**config.mk**
```make
export PLATFORM = asap7
export DESIGN_NAME = register_bank
export DESIGN_NICKNAME = d
export VERILOG_FILES = /design/src/rtl/regbank_pkg.sv /design/src/rtl/register_cell.sv /design/src/rtl/register_bank.sv
export SDC_FILE = /design/constraint.sdc
export NUM_CORES = 1
export LEC_CHECK = 0
export BUFFER_PORTS_ARGS = -buffer_cell BUFx2_ASAP7_75t_R
export CELL_PAD_IN_SITES_DETAIL_PLACEMENT = 1
export CELL_PAD_IN_SITES_GLOBAL_PLACEMENT = 1
export CORE_MARGIN = 0.5
export CORE_UTILIZATION = 42
export CORNER = TC
export CTS_BUF_LIST = BUFx8_ASAP7_75t_R BUFx16f_ASAP7_75t_R
export DETAILED_ROUTE_END_ITERATION = 10
export GPL_TIMING_DRIVEN = 0
export HOLD_SLACK_MARGIN = 8.0
export MAX_ROUTING_LAYER = M5
export PLACE_DENSITY_LB_ADDON = 0.3
export SLEW_MARGIN = 10
export SYNTH_ARGS = -nofsm -noshare
export SYNTH_HDL_FRONTEND = slang
export SYNTH_SLANG_ARGS = --single-unit
```
**constraint.sdc**
```tcl
# times in ps, capacitances in fF
create_clock -name clk -period 370 [get_ports clk]
set_input_delay 37 -clock clk [delete_from_list [all_inputs] [get_ports clk]]
set_output_delay 37 -clock clk [all_outputs]
set_load 0.5 [all_outputs]
```
**src/rtl/regbank_pkg.sv**
```systemverilog
// Shared definitions for the register bank: function-select encoding and select-width helper.
package regbank_pkg;

  localparam logic [1:0] FS_DEC  = 2'b00;
  localparam logic [1:0] FS_INC  = 2'b01;
  localparam logic [1:0] FS_LOAD = 2'b10;
  localparam logic [1:0] FS_CLR  = 2'b11;

  // A bank of one register still needs a 1-bit select port.
  function automatic int sel_w(input int r);
    return (r > 1) ? $clog2(r) : 1;
  endfunction

endpackage

```
**src/rtl/register_cell.sv**
```systemverilog
// One N-bit register of the bank: dec/inc/load/clear with wrap or saturate at the boundaries.
module register_cell
  import regbank_pkg::*;
#(
  parameter int         N         = 8,
  parameter bit         SATURATE  = 1'b0,
  parameter logic [N-1:0] RESET_VAL = '0
) (
  input  logic         clk,
  input  logic         rst_n,
  input  logic         en,
  input  logic [1:0]   funsel,
  input  logic [N-1:0] load,
  output logic [N-1:0] q,
  output logic         zero,
  output logic         bound_hit
);

  logic [N-1:0] r_q;
  logic [N-1:0] w_next;
  logic         w_hit;

  always_comb begin
    w_next = r_q;
    w_hit  = 1'b0;
    if (en) begin
      case (funsel)
        FS_DEC: begin
          if (r_q == '0) begin
            w_hit  = 1'b1;
            w_next = SATURATE ? '0 : '1;
          end else begin
            w_next = r_q - 1'b1;
          end
        end
        FS_INC: begin
          if (r_q == '1) begin
            w_hit  = 1'b1;
            w_next = SATURATE ? '1 : '0;
          end else begin
            w_next = r_q + 1'b1;
          end
        end
        FS_LOAD: w_next = load;
        FS_CLR:  w_next = RESET_VAL;
        default: w_next = r_q;
      endcase
    end
  end

  always_ff @(posedge clk or negedge rst_n) begin
    if (!rst_n) r_q <= RESET_VAL;
    else        r_q <= w_next;
  end

  assign q         = r_q;
  assign zero      = (r_q == '0);
  assign bound_hit = w_hit;

endmodule

```
**src/rtl/register_bank.sv**
```systemverilog
// R x N general-purpose register array with shared function select, two combinational read ports
// and a registered wrap/saturate event pulse.
module register_bank
  import regbank_pkg::*;
#(
  parameter int           N         = 8,
  parameter int           R         = 4,
  parameter bit           SATURATE  = 1'b0,
  parameter logic [N-1:0] RESET_VAL = '0
) (
  input  logic                clk,
  input  logic                rst_n,
  input  logic [R-1:0]        reg_en,
  input  logic [1:0]          funsel,
  input  logic [N-1:0]        load,
  input  logic [sel_w(R)-1:0] sel_a,
  input  logic [sel_w(R)-1:0] sel_b,
  output logic [N-1:0]        out_a,
  output logic [N-1:0]        out_b,
  output logic [R-1:0]        zero_flags,
  output logic                wrap_evt
);

  localparam int SEL_W = sel_w(R);

  logic [N-1:0] w_q [R];
  logic [R-1:0] w_hit;
  logic         r_wrap;

  for (genvar i = 0; i < R; i++) begin : g_cell
    register_cell #(
      .N         (N),
      .SATURATE  (SATURATE),
      .RESET_VAL (RESET_VAL)
    ) u_cell (
      .clk       (clk),
      .rst_n     (rst_n),
      .en        (reg_en[i]),
      .funsel    (funsel),
      .load      (load),
      .q         (w_q[i]),
      .zero      (zero_flags[i]),
      .bound_hit (w_hit[i])
    );
  end

  // Out-of-range selects fall through to zero because no index matches.
  always_comb begin
    out_a = '0;
    out_b = '0;
    for (int i = 0; i < R; i++) begin
      if (sel_a == SEL_W'(i)) out_a = w_q[i];
      if (sel_b == SEL_W'(i)) out_b = w_q[i];
    end
  end

  always_ff @(posedge clk or negedge rst_n) begin
    if (!rst_n) r_wrap <= 1'b0;
    else        r_wrap <= |w_hit;
  end

  assign wrap_evt = r_wrap;

endmodule

```
## After elaboration in Yosys (flattened, before gate mapping)

Cells that the tools add are included.

| operators by class | value |
|---|---|
| reductions and logical operators | 8 |
| $add $sub $neg | 8 |
| mux-type cells | 36 |
| equal/unequal tests | 13 |

Operators by type and width:

| kind | number |
|---|---|
| $mux 8 | 16 |
| $pmux 8 s4 | 4 |
| $add 8x1->8 const B | 4 |
| $eq 8x8->1 const B | 4 |
| $logic_not 8->1 | 4 |
| $sub 8x1->8 const B | 4 |
| $eq 2x2->1 const B | 6 |
| $mux 1 | 12 |
| $pmux 1 s2 | 4 |
| $eq 2x1->1 const B | 3 |
| $logic_not 2->1 | 3 |
| $reduce_or 4->1 | 1 |

| word-level totals | value |
|---|---|
| logic and storage cells | 70 |
| register bits after elaboration | 33 |
| bits of input ports | 20 |
| output and inout port bits | 21 |

## Depth between registers and ports, before layout

Gate-level depths: netlist of the first run.

| logic depth | value |
|---|---|
| word-level depth | 5 |
| depth in mapped cells | 7 |
| mapped depth without buffers | 5 |

## By module

Synthesis of the first run repeated with hierarchy kept, for this count alone.

| unflattened totals | value |
|---|---|
| cell total of the unflattened synthesis | 488 |
| area total of the unflattened synthesis | 57.081 µm² |

By module, submodules not included:

| module | area an instance (µm²) | sequential area each (µm²) | times used | cells an instance |
|---|---|---|---|---|
| register_cell | 11.533 | 3.033 | 4 | 95 |
| register_bank | 10.950 | 0.379 | 1 | 108 |

## Least setup slack after synthesis of the first run

Ideal clock, no wire load.

| path | value |
|---|---|
| kind | reg2reg |
| from | register g_cell[1].u_cell.r_q[4] |
| to | register g_cell[1].u_cell.r_q[7] |
| clock period less this slack | 270.9 ps |
| arrival | 262.5 ps |
| required time | 361.5 ps |
| setup time | 8.5 ps |
| path slack | 99.1 ps |
| buffers on the path | 1 |
| stages on the path, launching flop included | 7 |
| cells stage by stage | DFFASRHQNx1 > BUFx6f > OR5x1 > OR3x1 > XNOR2x1 > AO222x2 > AO22x2 |

| on the way | value |
|---|---|
| longest elaborated chain between the ends | 3 |
| elaborated cells between the ends (all ways) | 7 |
| those cells by class | 2 x add/sub; 1 x eq/ne; 3 x mux; 1 x reduce/logical |

RTL lines:

| element | RTL line | source |
|---|---|---|
| start, declared | register_cell.sv:19 | `logic [N-1:0] r_q;` |
| start signal, assigned | register_cell.sv:53 | `else r_q <= w_next;` |
| $add 8x1->8, or another cell as far along | register_cell.sv:41 | `w_next = r_q + 1'b1;` |
| $mux 8 (on tied branches) | register_cell.sv:37, register_cell.sv:29 |  |
| $pmux 8 s4 (*) | register_cell.sv:27 | `case (funsel)` |

Every way passes the cells marked *; elsewhere a longest branch is shown, timed or not.
A chain may end at the register's enable or synchronous reset.

## Worst setup path in the final report of the first run

| path | value |
|---|---|
| from | register g_cell[1].u_cell.r_q[0] |
| to | output zero_flags[1] |

| on the way | value |
|---|---|
| longest elaborated chain between the ends | 1 |

RTL lines:

| element | RTL line | source |
|---|---|---|
| $logic_not 8->1 | register_cell.sv:57 | `assign zero = (r_q == '0);` |
| end, declared | register_bank.sv:20 | `output logic [R-1:0] zero_flags,` |

Every way passes these cells.

==> results.md, run 1 <==
- Yosys instantiated no cell more often than AO21x1_ASAP7_75t_R.
- The clock latency on the worst-skew pair is ~48 ps.
- The number of CTS-inserted buffers is 5.
- Synthesis handed over a netlist of 433 instances.
- Of the total power, the clock network draws between 10% and 20%.
- The leakage power is around 42 nW.
- The number of antenna diodes in the final layout is 0.
- The placed wire-length estimate after detailed placement is ~1100 um.
- The y dimension of the die is 11.99 um.
- The die area is 143.8 sq um.
- STA classifies the critical path endpoint as a primary output.
- The min-delay analysis places its worst path in the category in2async.
- After detailed routing, the number of vias per cell comes to 7.702.
- Combinational logic burns approximately 56% of the power.
- The detailed-route DRC error count is 0.
- The share of the clock period used by the worst path after layout is between 90% and 100%.
- The kind of critical path is reg2out.
- DFFASRHQNx1_ASAP7_75t_R takes more of the synthesized area than any other cell.
- Dividing total power by cell area gives a power density of about 8300 mW/mm^2.
- The max-cap check violation count is 0.
- The final routed wirelength across all metal layers is 1436 um.
- Entering global routing, the biggest net connects 34 pins.
- The number of buffers added to fix hold violations after cts is 0.
- Cells with a size suffix above 1 make up 32.54% of the layout.
- The iteration count of the initial detailed-routing pass is 4.
- From synthesis to final layout, the design area changed by 14.22%.
- The element type at the critical path start is a flop.
- Once the clock tree was built, the resizer swapped 0 gates to a different size.
- The width of the die is between 10 and 15 um.
- The worst-case IR drop observed on VDD is around 3000 uV.
- The primary flip-flop cell chosen by synthesis mapping is DFFASRHQNx1_ASAP7_75t_R.
- The number of global-route vias before repair is 4154.
- The count of endpoints failing setup in the final report is 0.
- Buffers added to address setup during post-CTS repair amount to 0.
- The transition time at the pin with the least slew margin is 158.6 ps.
- The share of synthesized area in the top cell type comes to between 20% and 30%.
- The first-pass GRT wire length is between 2000 and 2500 um.
- The shortest clock period the worst path allows after layout is 333.2 ps.
- The cell-internal power is 0.0002890 W.
- The detail route stage leaves a number of antenna-violating nets equal to 0.
- Summed over all failing endpoints, the final setup total negative slack is 0 ps.
- Across all layers, the routed design uses 4521 vias.
- The clock tree from TritonCTS is done.
- Data on the critical path is required at its endpoint by 333 ps.
- In the synthesized netlist, the cells that appear most often are AO21x1_ASAP7_75t_R (61), INVx1_ASAP7_75t_R (42), BUFx2_ASAP7_75t_R (36).
- The worst slew slack as a fraction of its limit is 50.43%.
- The root buffer cell chosen for the clock tree is BUFx8_ASAP7_75t_R.
- The Yosys warning count is 1.
- The proportion of register bits with asynchronous set or reset after synthesis is 100.0%.
- Ranked by total cell area, the synthesized netlist is headed by DFFASRHQNx1_ASAP7_75t_R (25%), AO21x1_ASAP7_75t_R (11%), NOR2x1_ASAP7_75t_R (5.5%), BUFx2_ASAP7_75t_R (5.2%), XNOR2x2_ASAP7_75t_R (5.1%).
- The layout has roughly 900 filler cells.
- In this run, distinct cell masters in the synthesized netlist total 34.
- Dividing the detail-routed wire length by the instance count gives 2.446 um.
- In this run switching power makes up 39.93% of total power.
- The floorplan has 40 rows.
- Cells fill 49.21% of the core in the end.
- The synthesized flop and latch total is 33.
- The initial utilization of the core area, before any placement, comes to 43.08%.
- The global route total overflow is 0.
- The signal arrival time at the worst endpoint is approximately 300 ps.
- Setup repair after global routing left no endpoint under its margin.
- For this design the total switching power over the nets is ~0.00019 W.
- The flow ran to the end, and the final reports show no timing, DRC or antenna violations.
- The peak clock frequency supported by timing is 3001 MHz.
- The H-tree was split into 2 levels.
- The netlist area before placement is 50.75 sq um.
- Across every metal layer, demand over resource in global routing totals between 15 and 20%.
- After clock tree synthesis, the clock-pin slew on the worst setup and hold paths is approximately 15 ps.
- Routability-driven placement finished with a final weighted congestion of between 0.6 and 0.7.
- The clock tree buffer depth is 2.
- The count of endpoints failing hold in the final timing report came to 0.
- The final max-slew violation count is 0.
- After the last flow step, the layout net total stands at 526.
- The highest fanout seen on the critical path is 10.
- The part of the total power dissipated in sequential elements is 26.0%.
- Clock skew on the completed layout was measured at ~1.8 ps.
- The critical path starts at g_cell[1].u_cell.q[0].
- The number of top-level pins is 41.
- Each instance of the synthesized netlist takes up on average roughly 0.12 sq um.
- The port buffer count is 34.
- In this run the standard cell core region covers 117.8 sq um.
- For this design, the sink count on the clock tree is 33.
- The number of DRC markers after the initial detailed-route iteration is between 150 and 200.
- The startpoint identified for the worst register-to-register timing path is g_cell[2].u_cell.q[1].
- After synthesis, flip-flops and latches occupy 24.65% of the total area.
[flip-flops by register name (all words and copies together), names as in the netlist]
register	count
g_cell.u_cell.q	32
wrap_evt	1
[routing by layer]
metal,share of wire [%],wire length (um),up-vias,global-route usage (%)
M2,37,537,2543,29.83
M4,10,149,39,2.203
M5,2.3,33,0,2.414
M1,-,-,1640,-
M7,0,0,-,-
M6,0,0,0,-
M3,50,715,299,24.71
[path summary, 6_finish.rpt]
kind / cells past startpoint / endpoint / slack (ps)
worst max-delay path: 6 / zero_flags[1] / 37
worst min-delay path: 1 / g_cell[1].u_cell.q[2] / 15
worst max register to register: 6 / wrap_evt / 83
worst min register to register: 1 / g_cell[0].u_cell.q[6] / 79
max in group asynchronous: 1 / g_cell[0].u_cell.q[6] / 321
min in group clk: 3 / g_cell[3].u_cell.q[6] / 35
[layout by cell type, fill, tap and decap left out, types with 20 or more instances in the layout]
cell type	synthesis	layout
NOR2x1_ASAP7_75t_R	32	32
AO21x1_ASAP7_75t_R	61	61
NAND2x1_ASAP7_75t_R	27	27
INVx1_ASAP7_75t_R	42	45
TIEHIx1_ASAP7_75t_R	1	33
BUFx2_ASAP7_75t_R	36	70
DFFASRHQNx1_ASAP7_75t_R	33	33
AND3x1_ASAP7_75t_R	20	20
[worst max-delay path: stages, from the launching register on]
cell                     delay, ps
DFFASRHQNx1_ASAP7_75t_R         60
BUFx3_ASAP7_75t_R               35
AND4x1_ASAP7_75t_R              47
AND4x1_ASAP7_75t_R              45
AND2x2_ASAP7_75t_R              27
BUFx2_ASAP7_75t_R               18
BUFx2_ASAP7_75t_R               16
[stage by stage]
step | power (W) | cells | area, sq um | hold slack [ps] | setup WS (ps)
after floorplan | 0.0003479 | 465 | 52.15 | 15.84 | 99.06
after global placement | 0.0003894 | 579 | 56.96 | 71.76 | 82.20
after detailed placement | 0.0003942 | 579 | 56.96 | 71.75 | 81.18
after CTS | 0.0004808 | 587 | 57.97 | 18.71 | 37.54
after global routing | 0.0004991 | 587 | 57.97 | 20.29 | 31.30
final | 0.0004812 | 587 | 57.97 | 15.40 | 36.75
[cell type report]
cell class	count	area [sq um]	share of cell area, %
Inverter	42	1.837	3.169
Clock inverter	3	0.1312	0.2264
Tap cell	80	2.333	4.024
Clock buffer	5	0.8748	1.509
Multi-Input combinational cell	307	32.32	55.76
Buffer	50	4.039	6.967
Tie cell	33	1.443	2.490
Sequential cell	33	12.51	21.58
Timing Repair Buffer	34	2.479	4.276
[power by group through the flow]
stage	Combinational, W	Clock, W	Sequential (W)
2_1_floorplan	0.000223	0	0.000125
3_3_place_gp	0.000263	0	0.000126
6_report	0.000269	0.0000869	0.000125
5_1_grt	0.000281	0.0000919	0.000126
4_1_cts	0.000268	0.0000878	0.000125
3_5_place_dp	0.000267	0	0.000127
[cells by family after synthesis]
| kind of cell | Yosys count | synth area share, % |
|---|---|---|
| AOI/OAI and AO/OA | 150 | 32.09 |
| and+or+nand+nor | 133 | 23.96 |
| buffers and inverters | 92 | 11.58 |
| DFF | 33 | 24.65 |
| xor gates and xnor gates | 24 | 7.641 |
| other | 1 | 0.08618 |
No activity file was read; power rests on OpenSTA's default activity.
==> run 2: changes to the inputs <==
--- a/config.mk
+++ b/config.mk
@@ -8,6 +8,7 @@
 export BUFFER_PORTS_ARGS = -buffer_cell BUFx2_ASAP7_75t_R
 export CELL_PAD_IN_SITES_DETAIL_PLACEMENT = 1
 export CELL_PAD_IN_SITES_GLOBAL_PLACEMENT = 1
+export CORE_ASPECT_RATIO = 1.1
 export CORE_MARGIN = 0.5
 export CORE_UTILIZATION = 42
 export CORNER = TC
==> run 2 against run 1 <==
Net effect:
- clock power increased by 10%
- maximum frequency shrank 1.1%
- clock skew is 0.87 ps higher
==> results.md, run 2 (same netlist as run 1, synthesis figures left out) <==
- The number of DRC markers after the initial detailed-route iteration came to 126 (-24%).
- The slack of the worst reg-to-reg path is 81 ps (-2 ps).
- The last weighted congestion value of the routability-driven placer is 0.6505 (-5.0%).
- The share of the clock period used by the worst path after layout came to 91.09% (+1.0 points).
- The number of vias after detailed routing is 4426 (-2.1%).
- The deepest level of the CTS H-tree came to 2 (unchanged).
- The shortest clock period the worst path allows after layout came to 337.0 ps (+3.799 ps).
- The port buffer count is 34 (unchanged).
- The clock latency on the worst-skew pair came to 49 ps (about the same).
- Leaving out fill and tap cells, the most frequent cells in the layout are BUFx2_ASAP7_75t_R (70), AO21x1_ASAP7_75t_R (61), INVx1_ASAP7_75t_R (43).
- Setup repair after global routing left no endpoint under its margin.
- The total M4 wirelength after detailed routing is 136 um (-8.7%).
- Leaving out fill and tap cells, the most frequent cell in the layout is BUFx2_ASAP7_75t_R.
- The tightest hold margin is 14.22 ps (-1.182 ps).
- The final max-slew violation count is 0 (unchanged).
- The max-cap check violation count was 0 (unchanged).
- The post-detailed-route count of antenna-violating nets is 0 (unchanged).
- The width of the die is 11.48 um (-4.3%).
- The proportion of layout cells with a drive suffix above 1 came to 32.81% (+0.26 points).
- The transition time at the pin with the least slew margin was 162.2 ps (+3.586 ps).
- The clock tree buffer depth is 2 (unchanged).
- The signal arrival time at the worst endpoint was 300 ps (+4 ps).
- The total number of clock tree sinks was 33 (unchanged).
- The die area is 143.8 sq um (about the same).
- The class of the worst hold path is in2async.
- The top routing layer in use is M5.
- The number of nets at the end of the flow is 526 (unchanged).
- The ratio of routed vias to standard cells came to 7.502 (-2.6%).
- The number of CTS-inserted buffers is 5 (unchanged).
- The y dimension of the die is 12.53 um (+4.5%).
- The peak clock frequency supported by timing came to 2967 MHz (-1.1%).
- The highest fanout seen on the critical path is 10 (unchanged).
- The iteration count of the initial detailed-routing pass is 4 (unchanged).
- The required time at the worst-slack endpoint is 333 ps (about the same).
- The worst clock skew was 2.698 ps (+0.8672 ps).
- The number of flip-flops in the largest register is 32 (unchanged).
- The count of instances resized after the clock tree is built is 0 (unchanged).
- The leakage power was 41.81 nW (+0.45%).
- The worst slew slack as a fraction of its limit is 49.31% (-1.1 points).
- The initial standard-cell utilization of the core was 42.94% (-0.14 points).
- The detailed-route DRC error count was 0 (unchanged).
- The count of endpoints failing hold in the final timing report was 0 (unchanged).
- STA classifies the critical path startpoint as a flop.
- The total global routing track utilization is 16.06% (+0.26 points).
- The total power density per cell area is 8408 mW/mm^2 (+1.3%).
- The number of global-route vias before repair is 4207 (+1.3%).
- The number of post-CTS setup repair buffers is 0 (unchanged).
- The final routed wirelength across all metal layers was 1434 um (-0.14%).
- The count of endpoints failing setup in the final report is 0 (unchanged).
- The kind of critical path is reg2out.
- The worst setup path is captured at a primary output.
- The total inserted antenna cells is 0 (unchanged).
- The critical register-to-register path endpoint is wrap_evt.
- The tree is rooted in a BUFx8_ASAP7_75t_R.
- The M2 layer wirelength in the final routing was 549 um (+2.2%).
- The area growth from synthesis to layout is 14.62%.
- The first-pass GRT wire length is 2189 um (-1.5%).
- The clock edge transition at the registers on the reported setup and hold paths is 17 ps (+2 ps).
- The core area is 118.2 sq um (+0.32%).
- The aggregate negative setup slack was 0 ps (unchanged).
- The number of cell instances on the worst register-to-register path is 6 (unchanged).
- The number of top-level pins is 41 (unchanged).
- The number of cell rows is 42 (+5.0%).
- The number of buffers added to fix hold violations after cts is 0 (unchanged).
- The flow ran to the end, and the final reports show no timing, DRC or antenna violations.
- The maximum ir drop on the vdd rail is 3072 uV (+2.3%).
- TritonCTS built the clock tree.
- The global route total overflow came to 0 (unchanged).
- The largest net degree at the start of global routing is 34 (unchanged).
- The routed length on M3 was 721 um (+0.84%).
- The placed wire-length estimate after detailed placement was 1068 um (about the same).
- The worst register-to-register path begins at g_cell[2].u_cell.q[1].
- The routed length per placed instance is 2.431 um (-0.65%).
## run 2: area by class of cell
class / count / area [sq um]
Fill cell: 867 / 60.01
Clock inverter: 1 / 0.04374
Tie cell: 33 / 1.443
Clock buffer: 6 / 1.050
Buffer: 50 / 4.039
Timing Repair Buffer: 34 / 2.479
Inverter: 42 / 1.837
Tap cell: 84 / 2.449
Multi-Input combinational cell: 307 / 32.32
Sequential cell: 33 / 12.51
## run 2: power breakdown
part | internal, W | switching (W) | total [W] | leakage (nW)
Clock | 0.0000555 | 0.0000401 | 0.0000956 | 1.46
Sequential | 0.000110 | 0.0000147 | 0.000125 | 5.47
Combinational | 0.000131 | 0.000137 | 0.000268 | 34.9
Total | 0.000297 | 0.000192 | 0.000489 | 41.8
## run 2: through the flow
stage,cells,worst slack (ps),utilization [%],power (W),cell area [sq um]
floorplan,465,99.06,-,0.0003479,52.15
global placement,583,83.67,48.30,0.0003891,57.08
detailed placement,583,80.02,48.30,0.0003941,57.08
CTS,590,34.74,49.22,0.0004883,58.17
global route,590,24.12,49.22,0.0005061,58.17
finish,590,32.95,49.22,0.0004891,58.17
## run 2: layer usage
metal | vias up | GRT usage (%)
M5 | 0 | 2.424
M2 | 2483 | 28.87
M7 | - | -
M1 | 1639 | -
M3 | 274 | 26.42
M6 | 0 | -
M4 | 30 | 1.924
## run 2: worst max-delay path by stage
stage | slack [ps] | from | end | depth (start not counted)
2_1_floorplan | 99 | g_cell[1].u_cell.q[4] | g_cell[1].u_cell.q[7] | 6
3_3_place_gp | 84 | g_cell[2].u_cell.q[1] | wrap_evt | 6
3_5_place_dp | 80 | g_cell[2].u_cell.q[1] | wrap_evt | 6
4_1_cts | 35 | g_cell[1].u_cell.q[0] | zero_flags[1] | 6
5_1_grt | 24 | g_cell[1].u_cell.q[0] | zero_flags[1] | 6
6_report | 33 | g_cell[1].u_cell.q[0] | zero_flags[1] | 6
## run 2: worst max-delay path, cell delays in order (launching register included)
cell and delay, ps:
DFFASRHQNx1_ASAP7_75t_R 60, BUFx3_ASAP7_75t_R 35, AND4x1_ASAP7_75t_R 49, AND4x1_ASAP7_75t_R 44, AND2x2_ASAP7_75t_R 27, BUFx2_ASAP7_75t_R 18, BUFx2_ASAP7_75t_R 16
==> run 3: changes to the inputs <==
--- a/config.mk
+++ b/config.mk
@@ -8,7 +8,7 @@
 export BUFFER_PORTS_ARGS = -buffer_cell BUFx2_ASAP7_75t_R
 export CELL_PAD_IN_SITES_DETAIL_PLACEMENT = 1
 export CELL_PAD_IN_SITES_GLOBAL_PLACEMENT = 1
-export CORE_ASPECT_RATIO = 1.1
+export CORE_ASPECT_RATIO = 0.9
 export CORE_MARGIN = 0.5
 export CORE_UTILIZATION = 42
 export CORNER = TC
==> run 3 against run 2 <==
Net effect:
- final cell count fell by 1.2%
- wire length rose by 1.5%
- count of clock-buffer cells in the layout rose by 1
- worst setup slack got worse by 0.69 ps
- highest routed layer unchanged
- die area barely moved
- core utilization barely moved
- critical path depth did not move
- critical path type unchanged
- global-route usage fell by 0.096 points
==> results.md, run 3 (same netlist as run 1, synthesis figures left out) <==
- The flow ran to the end, and the final reports show no timing, DRC or antenna violations.
- The max-cap check violation count is 0 (unchanged).
- The final max-slew violation count came to 0 (unchanged).
- The utilization of the core after routing is 49.26% (about the same).
- The count of endpoints failing hold in the final timing report is 0 (unchanged).
- The count of instances resized after the clock tree is built is 0 (unchanged).
- The number of flip-flops in the largest register was 32 (unchanged).
- The global route total overflow is 0 (unchanged).
- The number of DRC markers after the initial detailed-route iteration is 144 (+14%).
- The number of post-CTS setup repair buffers was 0 (unchanged).
- The class of the worst hold path is in2async.
- The signal arrival time at the worst endpoint came to 301 ps (about the same).
- The initial standard-cell utilization of the core is 43.01% (+0.063 points).
- The total global routing track utilization is 15.97% (-0.096 points).
- In this run the worst setup path begins at g_cell[1].u_cell.q[0].
- The count of endpoints failing setup in the final report is 0 (unchanged).
- The number of global-route vias before repair is 4106 (-2.4%).
- The total inserted antenna cells came to 0 (unchanged).
- The most common cell after layout, fill and taps aside is BUFx2_ASAP7_75t_R.
- The proportion of layout cells with a drive suffix above 1 came to 33.14% (+0.33 points).
- The number of vias after detailed routing is 4508 (+1.9%).
- The critical-path cell with the highest stage delay is DFFASRHQNx1_ASAP7_75t_R.
- The endpoint kind of the worst setup timing path is a primary output.
- The worst slew slack as a fraction of its limit is 50.27% (+0.96 points).
- The die area came to 143.8 sq um (about the same).
- The peak per-stage delay on the critical path is 59 ps (about the same).
- The top cell types in the final layout, fill and taps aside, are BUFx2_ASAP7_75t_R (70), AO21x1_ASAP7_75t_R (61), INVx1_ASAP7_75t_R (42).
- The highest fanout seen on the critical path came to 10 (unchanged).
- The clock tree from TritonCTS is done.
- The number of nets at the end of the flow was 526 (unchanged).
- The port buffer count is 34 (unchanged).
- The core area came to 118.0 sq um (-0.15%).
- The critical path goes through BUFx3 -> AND4x1 -> AND4x1 -> AND2x2 -> BUFx2 -> BUFx2.
- The leakage power was 42.07 nW (+0.63%).
- The transition time at the pin with the least slew margin is 159.1 ps (-3.084 ps).
- The setup path with the least slack is of type reg2out.
- The worst clock skew was 1.816 ps (-0.8823 ps).
- The width of the die is 12.59 um (+9.6%).
- The placed wire-length estimate after detailed placement is 1070 um (+0.20%).
- The final routed wirelength across all metal layers is 1456 um (+1.5%).
- The number of CTS-inserted buffers was 5 (unchanged).
- The total number of clock tree sinks was 33 (unchanged).
- The aggregate negative setup slack is 0 ps (unchanged).
- The clock latency on the worst-skew pair came to 48 ps (about the same).
- The iteration count of the initial detailed-routing pass was 4 (unchanged).
- The number of top-level pins is 41 (unchanged).
- The total power density per cell area is 8620 mW/mm^2 (+2.5%).
- The share of the clock period used by the worst path after layout came to 91.28% (+0.19 points).
- The post-detailed-route count of antenna-violating nets is 0 (unchanged).
- The routed length per placed instance is 2.497 um (+2.8%).
- The ratio of routed vias to standard cells is 7.732 (+3.1%).
- The number of buffers added to fix hold violations after cts is 0 (unchanged).
- The element type at the critical path start is a flop.
- Setup repair after global routing left no endpoint under its margin.
- The deepest level of the CTS H-tree came to 2 (unchanged).
- The shortest clock period the worst path allows after layout is 337.7 ps (+0.6912 ps).
- The peak clock frequency supported by timing is 2961 MHz (-0.20%).
- The required time at the worst-slack endpoint is 333 ps (about the same).
- The area added between synthesis and finish came to 14.54% (about the same).
- The clock tree root buffer cell is BUFx8_ASAP7_75t_R.
- The number of cell rows is 38 (-9.5%).
- The last weighted congestion value of the routability-driven placer is 0.6392 (-1.7%).
- The first-pass GRT wire length is 2196 um (+0.32%).
- The detailed-route DRC error count was 0 (unchanged).
- The clock tree buffer depth came to 2 (unchanged).
- The largest net degree at the start of global routing is 34 (unchanged).
- The overall power of the completed layout is 0.0005011 W (+2.4%).
- The clock edge transition at the registers on the reported setup and hold paths is 15 ps (-2 ps).
- The startpoint of the worst register-to-register path is g_cell[2].u_cell.q[1].
- The y dimension of the die came to 11.43 um (-8.8%).
- The maximum ir drop on the vdd rail is 2289 uV (-25%).
-- run 3: cell types whose count changed in the layout (fill, tap and decap cells not counted), sizes merged --
cell | before | now
BUF | 90 | 91
-- run 3: metal layers --
metal / routed length (um) / global-route usage, % / vias to the layer above
M3: 703 / 24.41 / 270
M7: 0 / - / -
M6: 0 / - / 0
M2: 592 / 30.98 / 2571
M1: - / - / 1641
M5: 20 / 2.097 / 0
M4: 140 / 2.189 / 26
-- run 3: per-stage QoR --
stage / worst slack [ps] / instances / cell area, sq um / hold slack [ps]
after CTS: 33.35 / 583 / 58.13 / 18.16
final: 32.26 / 583 / 58.13 / 16.20
after global placement: 84.96 / 575 / 56.85 / 70.79
after floorplan: 99.06 / 465 / 52.15 / 15.84
after global routing: 22.78 / 583 / 58.13 / 19.77
after detailed placement: 84.98 / 575 / 56.85 / 71.68
-- run 3: report_power, final --
group	total, W	switching, W	leakage, nW	internal, W
logic	0.000270	0.000138	34.9	0.000131
clock network	0.000106	0.0000417	1.72	0.0000646
registers	0.000125	0.0000148	5.47	0.000110
-- run 3: cell type report --
cell class                      instances  area [sq um]
Buffer                                 50         4.039
Clock buffer                            7         1.225
Clock inverter                          1       0.05832
Fill cell                             890         59.88
Inverter                               42         1.837
Multi-Input combinational cell        307         32.32
Sequential cell                        33         12.51
Tap cell                               76         2.216
Tie cell                               33         1.443
Timing Repair Buffer                   34         2.479
-- run 3: worst max-delay path, delay by kind of cell, from the launching register on --
family / cells / cell delay, ps
buffers and inverters: 3 / 70
and+or+nand+nor: 3 / 122
DFF: 1 / 59
-- run 3: worst paths after layout --
| check | end | slack, ps | depth (start not counted) |
|---|---|---|---|
| hold / removal | g_cell[1].u_cell.q[2] | 16 | 1 |
| setup reg to reg | wrap_evt | 79 | 6 |
| hold reg to reg | g_cell[0].u_cell.q[6] | 78 | 1 |
| min in group clk | g_cell[3].u_cell.q[6] | 33 | 3 |
| setup / recovery | zero_flags[1] | 32 | 6 |
| max in group asynchronous | g_cell[0].u_cell.q[7] | 321 | 1 |
